## config.mk

```make
export PLATFORM = asap7
export DESIGN_NAME = uart_tx_arb_flat
export DESIGN_NICKNAME = d
export VERILOG_FILES = /design/src/rtl/uart_tx_arb_if.sv /design/src/rtl/uart_tx_arb.sv /design/src/flat_wrapper.sv
export SDC_FILE = /design/constraint.sdc
export NUM_CORES = 1
export LEC_CHECK = 0
export BUFFER_PORTS_ARGS = -buffer_cell BUFx2_ASAP7_75t_R
export CORE_MARGIN = 1
export CORE_UTILIZATION = 55
export CORNER = BC
export DETAILED_ROUTE_END_ITERATION = 10
export GPL_TIMING_DRIVEN = 0
export PLACE_DENSITY = 0.9
export SLEW_MARGIN = 20
export SYNTH_ARGS = -nofsm -noshare
export SYNTH_HDL_FRONTEND = slang
export SYNTH_SLANG_ARGS = --single-unit
```

## constraint.sdc

```tcl
# times in ps, capacitances in fF
create_clock -name clk -period 250 [get_ports clk]
set_input_delay 25 -clock clk [delete_from_list [all_inputs] [get_ports clk]]
set_output_delay 25 -clock clk [all_outputs]
set_load 2 [all_outputs]
```

## src/rtl/uart_tx_arb_if.sv

```systemverilog
// Handshake bundle between the two word requesters, the uart_tx transmitter and uart_tx_arb.
// The master modport is the requester/transmitter side; the slave modport is the arbiter.
interface uart_tx_arb_if #(
  parameter int WORD_WIDTH = 16
);
  logic                  req0_valid;
  logic [WORD_WIDTH-1:0] req0_word;
  logic                  req0_ack;
  logic                  req1_valid;
  logic [WORD_WIDTH-1:0] req1_word;
  logic                  req1_ack;
  logic                  tx_ready_to_send;
  logic                  tx_start_n;
  logic [7:0]            tx_data;
  logic                  busy;
  logic                  grant;
  logic                  timeout_err;

  modport master (
    output req0_valid, req0_word, req1_valid, req1_word, tx_ready_to_send,
    input  req0_ack, req1_ack, tx_start_n, tx_data, busy, grant, timeout_err
  );

  modport slave (
    input  req0_valid, req0_word, req1_valid, req1_word, tx_ready_to_send,
    output req0_ack, req1_ack, tx_start_n, tx_data, busy, grant, timeout_err
  );
endinterface

```

## src/rtl/uart_tx_arb.sv

```systemverilog
// Round-robin arbiter that serialises 16-bit words from two requesters into uart_tx bytes, high byte first.
// Optional feature: define UART_ARB_TAG_EN to prefix each word with the tag byte 8'hA0 | grant.
module uart_tx_arb #(
  parameter int TIMEOUT_CYCLES = 16384
) (
  input  logic         clk,
  input  logic         rst,
  uart_tx_arb_if.slave bus
);
  localparam int WORD_WIDTH = 16;
`ifdef UART_ARB_TAG_EN
  localparam int NUM_BYTES = 3;
`else
  localparam int NUM_BYTES = 2;
`endif
  localparam int CNT_W = $clog2(TIMEOUT_CYCLES + 1);
  localparam logic [1:0]       LAST_IDX  = 2'(NUM_BYTES - 1);
  localparam logic [CNT_W-1:0] CNT_LIMIT = CNT_W'(TIMEOUT_CYCLES - 1);

  typedef enum logic [2:0] {IDLE, SEND, WAIT_BUSY, WAIT_DONE, ACK} state_t;

  state_t                state;
  logic                  last_grant;
  logic [WORD_WIDTH-1:0] word;
  logic [1:0]            byte_idx;
  logic [CNT_W-1:0]      timeout_cnt;
  logic                  pick;
  logic [7:0]            cur_byte;

  // With both requesting, the one that did not own the previous word wins.
  always_comb begin
    pick = 1'b0;
    if (bus.req0_valid && bus.req1_valid)
      pick = ~last_grant;
    else
      pick = bus.req1_valid;
  end

  always_comb begin
    cur_byte = word[7:0];
`ifdef UART_ARB_TAG_EN
    case (byte_idx)
      2'd0:    cur_byte = 8'hA0 | {7'd0, bus.grant};
      2'd1:    cur_byte = word[15:8];
      default: cur_byte = word[7:0];
    endcase
`else
    if (byte_idx == 2'd0)
      cur_byte = word[15:8];
`endif
  end

  always_ff @(posedge clk or posedge rst) begin
    if (rst) begin
      state           <= IDLE;
      last_grant      <= 1'b1;
      word            <= '0;
      byte_idx        <= '0;
      timeout_cnt     <= '0;
      bus.grant       <= 1'b0;
      bus.busy        <= 1'b0;
      bus.tx_start_n  <= 1'b1;
      bus.tx_data     <= 8'd0;
      bus.req0_ack    <= 1'b0;
      bus.req1_ack    <= 1'b0;
      bus.timeout_err <= 1'b0;
    end else begin
      bus.tx_start_n <= 1'b1;
      bus.req0_ack   <= 1'b0;
      bus.req1_ack   <= 1'b0;
      case (state)
        IDLE: begin
          byte_idx <= '0;
          if (bus.req0_valid || bus.req1_valid) begin
            bus.grant <= pick;
            word      <= pick ? bus.req1_word : bus.req0_word;
            bus.busy  <= 1'b1;
            state     <= SEND;
          end
        end
        SEND: begin
          if (bus.tx_ready_to_send) begin
            bus.tx_data    <= cur_byte;
            bus.tx_start_n <= 1'b0;
            timeout_cnt    <= '0;
            state          <= WAIT_BUSY;
          end
        end
        WAIT_BUSY: begin
          if (!bus.tx_ready_to_send) begin
            state <= WAIT_DONE;
          end else if (timeout_cnt == CNT_LIMIT) begin
            // Drop the word; the requester still holds valid and is re-served later.
            bus.timeout_err <= 1'b1;
            last_grant      <= bus.grant;
            bus.busy        <= 1'b0;
            state           <= IDLE;
          end else begin
            timeout_cnt <= timeout_cnt + 1'b1;
          end
        end
        WAIT_DONE: begin
          if (bus.tx_ready_to_send) begin
            if (byte_idx == LAST_IDX) begin
              bus.req0_ack <= ~bus.grant;
              bus.req1_ack <= bus.grant;
              state        <= ACK;
            end else begin
              byte_idx <= byte_idx + 1'b1;
              state    <= SEND;
            end
          end
        end
        ACK: begin
          last_grant <= bus.grant;
          bus.busy   <= 1'b0;
          state      <= IDLE;
        end
        default: state <= IDLE;
      endcase
    end
  end
endmodule

```

## src/flat_wrapper.sv

```systemverilog
// flat-port wrapper written by rule: the top's interface ports become plain ports
module uart_tx_arb_flat 
#(
  parameter int TIMEOUT_CYCLES = 16384
)
  (clk, rst, bus_req0_valid, bus_req0_word, bus_req1_valid, bus_req1_word, bus_tx_ready_to_send, bus_req0_ack, bus_req1_ack, bus_tx_start_n, bus_tx_data, bus_busy, bus_grant, bus_timeout_err);
  uart_tx_arb_if bus_i ();
  input  logic clk;
  input  logic rst;
  input wire logic [$bits(bus_i.req0_valid)-1:0] bus_req0_valid;
  input wire logic [$bits(bus_i.req0_word)-1:0] bus_req0_word;
  input wire logic [$bits(bus_i.req1_valid)-1:0] bus_req1_valid;
  input wire logic [$bits(bus_i.req1_word)-1:0] bus_req1_word;
  input wire logic [$bits(bus_i.tx_ready_to_send)-1:0] bus_tx_ready_to_send;
  output wire logic [$bits(bus_i.req0_ack)-1:0] bus_req0_ack;
  output wire logic [$bits(bus_i.req1_ack)-1:0] bus_req1_ack;
  output wire logic [$bits(bus_i.tx_start_n)-1:0] bus_tx_start_n;
  output wire logic [$bits(bus_i.tx_data)-1:0] bus_tx_data;
  output wire logic [$bits(bus_i.busy)-1:0] bus_busy;
  output wire logic [$bits(bus_i.grant)-1:0] bus_grant;
  output wire logic [$bits(bus_i.timeout_err)-1:0] bus_timeout_err;
  assign bus_i.req0_valid = bus_req0_valid;
  assign bus_i.req0_word = bus_req0_word;
  assign bus_i.req1_valid = bus_req1_valid;
  assign bus_i.req1_word = bus_req1_word;
  assign bus_i.tx_ready_to_send = bus_tx_ready_to_send;
  assign bus_req0_ack = bus_i.req0_ack;
  assign bus_req1_ack = bus_i.req1_ack;
  assign bus_tx_start_n = bus_i.tx_start_n;
  assign bus_tx_data = bus_i.tx_data;
  assign bus_busy = bus_i.busy;
  assign bus_grant = bus_i.grant;
  assign bus_timeout_err = bus_i.timeout_err;
  uart_tx_arb #(.TIMEOUT_CYCLES(TIMEOUT_CYCLES)) u_core (.clk(clk), .rst(rst), .bus(bus_i));
endmodule
```

**Yosys cells after proc, flatten, opt, wreduce, memory -nomap -nowiden**

Index checks and enable logic that the tools add are counted.

- Equality and inequality tests: 14
- Reduce and logical (&&, ||, !) cells: 16
- Mux-type cells: 32
- Bitwise logic cells: 2
- Add/subtract/negate cells: 2

Operators by type and width:

| operator | count |
|---|---|
| $mux W15 | 3 |
| $pmux W15 S2 | 1 |
| $mux W3 | 6 |
| $mux W16 | 1 |
| $add A15 B1 Y15 const B | 1 |
| $eq A15 B14 Y1 const B | 1 |
| $mux W1 | 14 |
| $pmux W3 S4 | 1 |
| $reduce_and A4 Y1 | 3 |
| $ne A2 B2 Y1 const B | 5 |
| $reduce_and A3 Y1 | 3 |
| $mux W8 | 1 |
| $eq A3 B2 Y1 const B | 2 |
| $reduce_bool A2 Y1 | 3 |
| $mux W2 | 2 |
| $ne A2 B1 Y1 const B | 2 |
| $pmux W2 S2 | 1 |
| $reduce_and A2 Y1 | 2 |
| $eq A3 B1 Y1 const B | 1 |
| $eq A3 B3 Y1 const B | 1 |
| $logic_not A3 Y1 | 1 |
| $ne A3 B2 Y1 const B | 1 |
| $pmux W1 S3 | 1 |
| $reduce_bool A3 Y1 | 1 |
| 7 further kinds | 8 |

- Output and inout port bits: 14
- Word-level logic and storage cells: 78
- Register bits: 51
- Input bits: 37

**Longest topological paths before layout**

Gate-level depths: netlist (run 1).

- Depth after elaboration: 4
- Mapped depth: 7
- Mapped depth without buffers: 5

**Worst setup path after synthesis (run 1)**

No wires, ideal clock.

- Kind: register to register
- Start: reg u_core.timeout_cnt[3]
- End: reg u_core.timeout_cnt[0]
- Cell stages (with the launch flop): 8
- Setup time: 14.7 ps
- Setup slack: 22.4 ps
- Data required time: 235.3 ps
- Data arrival time: 212.9 ps
- Buffers on the path: 2
- Period minus slack after synthesis: 227.6 ps
- Cells stage by stage: DFFASRHQNx1 > OR5x1 > BUFx6f > OR3x2 > OAI21x1 > BUFx4f > AND3x1 > AO21x2

- Longest elaborated chain between the ends: 3

RTL lines:

| what | RTL line | RTL |
|---|---|---|
| from (decl) | uart_tx_arb.sv:26 | `logic [CNT_W-1:0] timeout_cnt;` |
| from (signal assigned) | uart_tx_arb.sv:99 | `timeout_cnt <= timeout_cnt + 1'b1;` |
| $eq A15 B14 Y1 | uart_tx_arb.sv:92 | `end else if (timeout_cnt == CNT_LIMIT) begin` |
| $ne A2 B2 Y1 (no line) | n/a |  |
| $reduce_and A4 Y1 (no line) | n/a |  |

Every way passes these cells.
A chain may end at the register's enable or synchronous reset.

**Final worst setup path (run 1)**

- Start: reg u_core.timeout_cnt[1]
- End: reg u_core.timeout_cnt[0]

Same word-level chain as after synthesis.

==> results of run 1 <==
## final timing paths
| check | startpoint | endpoint | slack (ps) | cells past startpoint |
|---|---|---|---|---|
| hold reg to reg | u_core.bus.timeout_err | u_core.bus.timeout_err | 38 | 1 |
| setup reg to reg | u_core.timeout_cnt[1] | u_core.timeout_cnt[0] | 10 | 7 |
| min in group asynchronous | rst | u_core.timeout_cnt[6] | 17 | 2 |
| setup / recovery | u_core.timeout_cnt[1] | u_core.timeout_cnt[0] | 10 | 7 |
| hold / removal | bus_tx_ready_to_send | u_core.bus.timeout_err | 4 | 3 |
| max in group asynchronous | rst | u_core.last_grant | 169 | 2 |
## flip-flops by register name (all words and copies together) (netlist names)
| signal | flops |
|---|---|
| u_core.bus.req0_ack | 1 |
| u_core.last_grant | 1 |
| u_core.bus.req1_ack | 1 |
| u_core.bus.busy | 1 |
| u_core.word | 16 |
| u_core.bus.grant | 1 |
| u_core.bus.timeout_err | 1 |
| u_core.bus.tx_data | 8 |
| u_core.bus.tx_start_n | 1 |
| u_core.state | 3 |
| u_core.byte_idx | 2 |
| u_core.timeout_cnt | 15 |
## cell usage in the layout, fill, tap and decap left out, types with 5 or more instances in the layout
| cell type | Yosys | layout |
|---|---|---|
| OA21x2 | 9 | 9 |
| AND2x2 | 10 | 10 |
| OA211x2 | 27 | 27 |
| OAI21x1 | 10 | 11 |
| OR3x1 | 6 | 6 |
| AO21x1 | 22 | 22 |
| TIEHIx1 | 1 | 51 |
| AND3x1 | 14 | 14 |
| INVx1 | 60 | 59 |
| OR2x2 | 5 | 5 |
| AOI21x1 | 19 | 19 |
| BUFx2 | 12 | 67 |
| BUFx3 | 1 | 7 |
| DFFASRHQNx1 | 51 | 51 |
| NAND2x1 | 30 | 30 |
## synth_stat cells (all sizes together), types with 2 or more instances
cell	number	share of area
OR4	3	0.0073
OA211	27	0.075
OAI21	10	0.028
AND2	10	0.021
AO21	23	0.048
OR2	7	0.016
AND3	14	0.029
AOI21	19	0.053
NOR2	3	0.0063
AND4	3	0.0077
AO22	3	0.0094
BUF	15	0.029
OR5	2	0.0056
OA21	9	0.022
AND5	3	0.0084
OR3	8	0.018
DFFASRHQN	51	0.46
INV	60	0.063
AOI211	2	0.0084
NAND2	30	0.063
## critical path: cells and delay by family, from the launching register on
| family | cells | cell delay [ps] |
|---|---|---|
| simple gates | 3 | 91 |
| compound gates | 2 | 34 |
| buf+inv | 2 | 43 |
| flops | 1 | 56 |
## where the power goes
part	leakage (nW)	internal, mW	switching, mW
Sequential	5.77	0.424	0.0818
Combinational	19.3	0.279	0.314
Clock	0.429	0.0376	0.104
## metrics by stage
step           instance area [um^2]  total power, mW  std cells  worst slack [ps]
6_report                      50.87            1.241        487             9.966
5_1_grt                       50.87            1.285        487             5.479
4_1_cts                       50.23            1.223        480             2.205
3_5_place_dp                  49.59            1.086        472             8.596
3_3_place_gp                  49.57            1.074        472             9.097
2_1_floorplan                 44.06           0.9817        358             22.42
## cell type report
type / count / share of cell area
tap: 64 / 0.03669
timing repair buffer: 56 / 0.08197
clock inverter: 3 / 0.005446
clock buffer: 5 / 0.007165
inverter: 60 / 0.05188
sequential: 51 / 0.3801
buffer: 15 / 0.02408
multi-input combinational: 182 / 0.3689
tie: 51 / 0.04385
## cell families after synthesis
kind of cell,after synthesis,share of synthesized area
DFF,51,0.4617
buffers and inverters,75,0.09192
AOI/OAI and AO/OA,97,0.2594
other,1,0.001045
and+or+nand+nor,84,0.1859
## metal layers
| layer | part of all wire | global-route usage |
|---|---|---|
| M5 | 0.046 | 0.02288 |
| M6 | 0 | 0 |
| M2 | 0.31 | 0.1665 |
| M4 | 0.11 | 0.03137 |
| M3 | 0.53 | 0.1799 |
| M7 | 0 | 0 |
==> run_results.csv, run 1 <==
group,metric,value,unit
setup_path,cp-end-kind,"register",
sta,drv_slew,0,
setup_path,critPathRequiredTime,280,ps
setup_path,slowest_delay,56,ps
yosys,synthArstFlopShare,1.000,
routing,drc,0,
routing,drt_iter0_markers,87,
clocking,cts_buffer_depth,2,
sta,setup_viol,0,
routing,firstDrtPassIters,4,
yosys,yosys_most_used_dff,"DFFASRHQNx1",
setup_path,crit_arrival,270,ps
yosys,synth.distinct_cells,34,
place,gp_congestion,0.5408,
die,fp.dieW,10.73,um
routing,viasPerCell,6.279,
sta,rsz0062_at_grt,"false",
clocking,clkTransAtPathRegs,36,ps
setup_path,cp_max_fo,10,
yosys,ys_seq_area_frac,0.4617,
routing,wl,746,um
sta,period_minus_slack,240.0,ps
sta,hold_slack,3.697,ps
die,die_area,115.0,um^2
place,hpwl,570.8,um
routing,wl_m2,231,um
clocking,cts_tree,"built",
die,num_rows,32,
clocking,cts_resized,0,
routing,wl_m3,397,um
sta,fin_worst_skew,4.837,ps
clocking,postCtsSetupRepairBufs,0,
grt,grt_max_degree,52,
finish,nets,459,
finish,drive_above_1_share,0.3286,
yosys,ys_warn_count,1,
clocking,clock_latency,44,ps
clocking,cts-buffers-inserted,5,
routing,via_count,3058,
flow_run,maxCapViolCount,0,
clocking,cts_sinks,51,
finish,multi_input_area,18.76,um^2
sta,slew_headroom,0.4813,
setup_path,startpoint_type,"register",
finish,diodes,0,
pwr,pwr_density_cell,24390,mW/mm^2
yosys,synth_seq_cells,51,
clocking,holdBufCountCts,0,
finish,areaGrowthSynthToFinish,21.48,%
routing,route.detailed.wl_per_inst,1.532,um
setup_path,crit_type,"reg -> reg",
pwr,cellLeakagePower,25.48,nW
sta,fmax,4166,MHz
grt,grt_pass1_vias,2863,
die,start_util,0.5575,
sta,fin_setup_tns,0,ps
setup_path,slowest_stage,"DFFASRHQNx1",
clocking,cts-root-buf,"BUFx2",
grt,grt_overflow,0,
yosys,synth.cell_area,41.87,um^2
sta,worstMarginPinSlew,166.0,ps
sta,final_hold_viol_count,0,
yosys,syn_avg_cell_area,0.1360,um^2
grt,grt_usage,0.08219,
clocking,cts.htree.levels,2,
die,die-height,10.73,um
finish,utilization,0.6772,
hold_path,hp-class,"in -> reg",
place,port_buffers,50,
pwr,vdd_drop_max,6.438,mV
finish,seqCellArea,19.33,um^2
grt,grt_pass1_wl,1219,um
yosys,synthesis.instances,308,
finish,fill_cells,384,
routing,dr_wl_m4,83,um
die,ios,51,
die,core,75.12,um^2
sta,finalCritPeriodShare,0.9601,
status,status,"completed",
setup_path,crit_path_cell_trace,"OR5x1, BUFx6f, OR3x2, OAI21x1, BUFx4f, AND3x1, AO21x2",
routing,postRouteAntennaNets,0,
(Power assumes the default switching activity.)
==> run 2, diff against run 1 <==
Settings changed: RECOVER_POWER from default to 50.
==> run 2 against run 1 <==
The flow now finishes with violations (max-capacitance violations). Wire length stayed put. Register-to-register slack about the same. First-iteration DRC count is the same. Fmax did not move. Clock power is essentially flat. Core utilization is essentially flat. Clock-buffer cell count did not move. Via count is the same. Clock skew did not move.
==> run_results.csv, run 2 (synthesis gave the netlist of run 1 again) <==
group,metric,value,unit
die,die_area,115.0,um^2
hold_path,whs_endpoint,"u_core.bus.timeout_err",
finish,stdcell_count,487,
setup_path,cp_max_fo,10,
clocking,cts_tree,"built",
setup_path,timing.rr.start,"u_core.timeout_cnt[1]",
sta,final_hold_viol_count,0,
finish,final_cell_mix,"67 x BUFx2, 60 x INVx1, 51 x DFFASRHQNx1, 51 x TIEHIx1, 30 x NAND2x1",
place,dpl_cell_area,49.59,um^2
pwr,vdd_drop_max,6.441,mV
place,hpwl,570.8,um
sta,fmax,4166,MHz
finish,reg.largest.list,"u_core.word: 16 flops, u_core.timeout_cnt: 15 flops, u_core.bus.tx_data: 8 flops",
routing,postRouteAntennaNets,0,
setup_path,critPathRequiredTime,280,ps
routing,wl,746,um
die,core,75.12,um^2
pwr,pwr_density_cell,24410,mW/mm^2
status,violations,"max-capacitance violations",
finish,areaGrowthSynthToFinish,21.45,%
sta,drv_slew,0,
clocking,clock_latency,44,ps
routing,firstDrtPassIters,4,
sta,fin_worst_skew,4.837,ps
sta,setup_viol,0,
sta,rsz0062_at_grt,"false",
hold_path,hp-class,"in -> reg",
clocking,cts_sinks,51,
setup_path,rrSetupSlack,10,ps
sta,slew_headroom,0.01380,
routing,drc,0,
setup_path,r2r_cells,7,
clocking,cts.htree.levels,2,
finish,diodes,0,
finish,nets,459,
pwr,cellLeakagePower,25.46,nW
routing,viasPerCell,6.279,
clocking,cts_buffer_depth,2,
routing,drt_iter0_markers,87,
setup_path,crit_arrival,270,ps
die,ios,51,
place,place_inst,472,
finish,largest_reg_flops,16,
routing,via_count,3058,
hold_path,hold_depth,3,
setup_path,cp-end-kind,"register",
die,start_util,0.5575,
routing,route.detailed.wl_per_inst,1.532,um
sta,period_minus_slack,240.0,ps
clocking,clkTransAtPathRegs,36,ps
place,port_buffers,50,
grt,grt_pass1_vias,2863,
clocking,cts-buffers-inserted,5,
finish,layout_commonest_cell,"BUFx2",
setup_path,crit_buf_inv,2,
clocking,cts-root-buf,"BUFx2",
grt,grt_usage,0.08219,
clocking,cts_resized,0,
grt,grt_max_degree,52,
setup_path,slowest_delay,56,ps
setup_path,slowest_stage,"DFFASRHQNx1",
setup_path,crit_type,"reg -> reg",
grt,grt_pass1_wl,1219,um
die,die-height,10.73,um
sta,worstMarginPinSlew,315.6,ps
setup_path,crit_path_cell_trace,"OR5x1, BUFx6f, OR3x2, OAI21x1, BUFx4f, AND3x1, AO21x2",
place,gp_congestion,0.5408,
hold_path,holdCritStartpoint,"bus_tx_ready_to_send",
status,status,"finished with violations",
die,fp.dieW,10.73,um
sta,finalCritPeriodShare,0.9601,
sta,fin_setup_tns,0,ps
flow_run,maxCapViolCount,1,
setup_path,critPathTopFamily,"simple AND/OR/NAND/NOR gates",
finish,top_register,"u_core.word",
finish,drive_above_1_share,0.3262,
grt,grt_overflow,0,
setup_path,startpoint_type,"register",
finish,final_area,50.86,um^2
setup_path,timing.rr.end,"u_core.timeout_cnt[0]",
die,num_rows,32,
-- run 2: changes by cell type in the layout (fill, tap and decap cells not counted) --
cell   delta
INVx1     +1
INVx2     -1
-- run 2: final cells by class --
type                    instances  area (um^2)
well taps                      64        1.866
tie cells                      51        2.231
fillers                       385        24.26
multi-input cells             182        18.76
clock inverters                 3       0.2770
plain buffers                  15        1.225
clock buffers                   5       0.3645
repair buffers                 56        4.170
flip-flops and latches         51        19.33
inverters                      60        2.624
-- run 2: repair_timing --
item,CTS,global route
setup buffers,0,6
endpoints found under the setup margin,0,4
hold buffers,0,0
-- run 2: per-stage QoR --
stage / hold WS, ps / worst slack [ps] / total power [mW] / utilization
2_1_floorplan: 33.58 / 22.42 / 0.9817 / -
3_3_place_gp: 37.31 / 9.097 / 1.074 / 0.6599
3_5_place_dp: 37.27 / 8.596 / 1.086 / 0.6601
4_1_cts: 3.204 / 2.205 / 1.223 / 0.6687
5_1_grt: 1.687 / 5.479 / 1.286 / 0.6770
6_report: 3.697 / 9.966 / 1.241 / 0.6770
-- run 2: routing by layer --
layer / vias to the layer above / track usage / wire [um]
M4: 38 / 0.03137 / 83
M5: 0 / 0.02288 / 34
M7: - / 0 / 0
M1: 1211 / - / -
M2: 1597 / 0.1665 / 231
M3: 212 / 0.1799 / 397
M6: 0 / 0 / 0
-- run 2: worst max path at each step --
| stage | startpoint | end | slack, ps | cells after the start |
|---|---|---|---|---|
| 2_1_floorplan | u_core.timeout_cnt[3] | u_core.timeout_cnt[0] | 22 | 7 |
| 3_3_place_gp | u_core.timeout_cnt[3] | u_core.timeout_cnt[0] | 9 | 7 |
| 3_5_place_dp | u_core.timeout_cnt[3] | u_core.timeout_cnt[0] | 9 | 7 |
| 4_1_cts | u_core.timeout_cnt[3] | u_core.timeout_cnt[0] | 2 | 7 |
| 5_1_grt | u_core.timeout_cnt[1] | u_core.timeout_cnt[0] | 5 | 7 |
| 6_report | u_core.timeout_cnt[1] | u_core.timeout_cnt[0] | 10 | 7 |
-- run 2: worst reg2reg max path, delay by kind of cell (launching register included) --
kind | cells | stage delay [ps]
buffers and inverters | 2 | 43
AO/OA/AOI/OAI | 2 | 35
AND/OR/NAND/NOR | 3 | 93
flip-flops | 1 | 56
-- run 2: power by group --
group | total, mW | switching, mW | internal (mW)
Sequential | 0.507 | 0.0818 | 0.425
Clock | 0.142 | 0.104 | 0.0376
Combinational | 0.593 | 0.314 | 0.279
==> run 3, diff against run 2 <==
Settings changed: CELL_PAD_IN_SITES_DETAIL_PLACEMENT from default to 0, CELL_PAD_IN_SITES_GLOBAL_PLACEMENT from default to 1, CORE_UTILIZATION 55 to 45, PLACE_DENSITY 0.9 to 0.92.
==> run 3 against run 2 <==
The run still ends with max-capacitance violations unresolved. Largest power group unchanged. Core utilization fell by 12 points. Via count fell by 3.4%. Critical path depth did not move. Clock skew fell by 0.24 ps. First-iteration DRC count fell by 16%. Non-clock buffer count fell by 3. Critical path type unchanged. Sequential share of layout area rose by 0.20 points. Power fell by 1.9%.
==> run_results.csv, run 3 (synthesis gave the netlist of run 1 again) <==
group,metric,value,unit
clocking,clkTransAtPathRegs,33,ps
clocking,holdBufCountCts,0,
sta,fmax,4079,MHz
die,core,90.83,um^2
setup_path,crit_arrival,275,ps
routing,drc,0,
grt,m4_usage,0.02158,
finish,top_register,"u_core.word",
sta,setup_viol,0,
finish,diodes,0,
finish,areaGrowthSynthToFinish,20.82,%
grt,grt_pass1_vias,2900,
finish,reg.largest.list,"u_core.word: 16 flops, u_core.timeout_cnt: 15 flops, u_core.bus.tx_data: 8 flops",
die,ios,51,
setup_path,crit_path_start,"u_core.timeout_cnt[1]",
setup_path,slowest_delay,57,ps
sta,fin_setup_tns,0,ps
routing,drt_iter0_markers,73,
flow_run,maxCapViolCount,1,
grt,grt_max_degree,52,
die,start_util,0.4610,
pwr,cellLeakagePower,24.90,nW
pwr,pwr_density_cell,24080,mW/mm^2
grt,grt_busiest_layer,"M2",
hold_path,hp-class,"in -> reg",
sta,rsz0062_at_grt,"false",
pwr,p_seq_frac,0.414,
pwr,vdd_drop_max,5.157,mV
clocking,cts_buffer_depth,2,
sta,fin_worst_skew,4.601,ps
sta,worstMarginPinSlew,319.3,ps
place,port_buffers,50,
status,status,"finished with violations",
setup_path,critPathTopFamily,"simple AND/OR/NAND/NOR gates",
setup_path,crit_buf_inv,2,
setup_path,slowest_stage,"DFFASRHQNx1",
setup_path,cp_max_fo,10,
routing,wl,729,um
sta,slew_headroom,0.002292,
routing,viasPerCell,6.043,
pwr,combPwrFrac,0.476,
finish,largest_reg_flops,16,
clocking,cts.htree.levels,2,
die,die-height,11.65,um
pwr,power.share.clock,0.110,
finish,final_cell_mix,"68 x BUFx2, 60 x INVx1, 51 x DFFASRHQNx1, 51 x TIEHIx1, 30 x NAND2x1",
clocking,postCtsSetupRepairBufs,0,
pwr,p_int,0.7337,mW
sta,period_minus_slack,245.2,ps
setup_path,crit_type,"reg -> reg",
clocking,cts_tree,"built",
grt,grt_usage,0.06952,
finish,nets,455,
grt,grt_pass1_wl,1266,um
clocking,clock_latency,42,ps
sta,finalCritPeriodShare,0.9807,
die,die_area,135.6,um^2
clocking,cts-buffers-inserted,5,
die,fp.dieW,11.65,um
place,hpwl,568,um
hold_path,holdCritStartpoint,"bus_req0_word[12]",
pwr,netSwitchingPower,0.4847,mW
sta,drv_slew,0,
routing,route.detailed.wl_per_inst,1.491,um
grt,grt_overflow,0,
routing,via_count,2955,
grt,grtUsagem2,0.1505,
pwr,switching_share,0.3978,
setup_path,crit_path_cell_trace,"OR5x1, BUFx6f, OR3x2, OAI21x1, BUFx4f, AO21x1, OA21x2",
finish,drive_above_1_share,0.3222,
setup_path,timing.rr.start,"u_core.timeout_cnt[1]",
sta,final_hold_viol_count,0,
pwr,p_total,1.218,mW
status,violations,"max-capacitance violations",
routing,postRouteAntennaNets,0,
clocking,cts_resized,0,
place,gp_congestion,0.5133,
die,num_rows,35,
grt,grt_use_m3,0.1457,
setup_path,critPathRequiredTime,280,ps
finish,layout_commonest_cell,"BUFx2",
setup_path,cp-end-kind,"register",
setup_path,startpoint_type,"register",
clocking,cts_sinks,51,
clocking,cts-root-buf,"BUFx2",
routing,firstDrtPassIters,2,
[run 3: changes by cell type in the layout (fill, tap and decap cells not counted), sizes merged]
cell	before	now
BUF	76	74
INV	63	62
OAI21	11	10
[run 3: final timing paths]
check / to / slack [ps] / cells after the start
worst min register to register: u_core.bus.timeout_err / 38 / 1
min in group asynchronous: u_core.timeout_cnt[10] / 57 / 2
worst max register to register: u_core.timeout_cnt[8] / 5 / 7
worst min-delay path: u_core.word[12] / 5 / 4
max in group asynchronous: u_core.bus.tx_start_n / 98 / 2
worst max-delay path: u_core.timeout_cnt[8] / 5 / 7
[run 3: metal layers]
metal	wire, um	part of all wire
M2	272	0.37
M7	0	0
M5	26	0.036
M3	369	0.51
M4	60	0.082
M6	0	0
[run 3: cell type report]
| class | instances | area (um^2) |
|---|---|---|
| Sequential cell | 51 | 19.33 |
| Clock inverter | 2 | 0.1458 |
| Tap cell | 70 | 2.041 |
| Multi-Input combinational cell | 181 | 18.65 |
| Buffer | 15 | 1.225 |
| Timing Repair Buffer | 53 | 3.907 |
| Inverter | 60 | 2.624 |
| Fill cell | 546 | 40.24 |
| Tie cell | 51 | 2.231 |
| Clock buffer | 6 | 0.4374 |
[run 3: power by group through the flow]
stage               registers (mW)  clock network (mW)  logic (mW)
global route                 0.512               0.145       0.613
floorplan                    0.506                   0       0.476
detailed placement           0.517                   0       0.570
finish                       0.504               0.135       0.580
global placement             0.516                   0       0.564
CTS                          0.508               0.136       0.571
[run 3: metrics by stage]
stage | worst slack [ps] | area (um^2) | hold slack [ps] | std cells | utilization
2_1_floorplan | 22.42 | 44.06 | 33.58 | 358 | -
3_3_place_gp | 8.081 | 49.75 | 37.47 | 478 | 0.5477
3_5_place_dp | 7.628 | 49.76 | 38.12 | 478 | 0.5478
4_1_cts | 3.611 | 50.34 | 4.602 | 486 | 0.5543
5_1_grt | 0.4841 | 50.59 | 3.119 | 489 | 0.5570
6_report | 4.817 | 50.59 | 5.430 | 489 | 0.5570
[run 3: tightest hold or removal path: stages]
cell	delay, ps
BUFx2	10
INVx1	4
OA211x2	18
AOI21x1	5
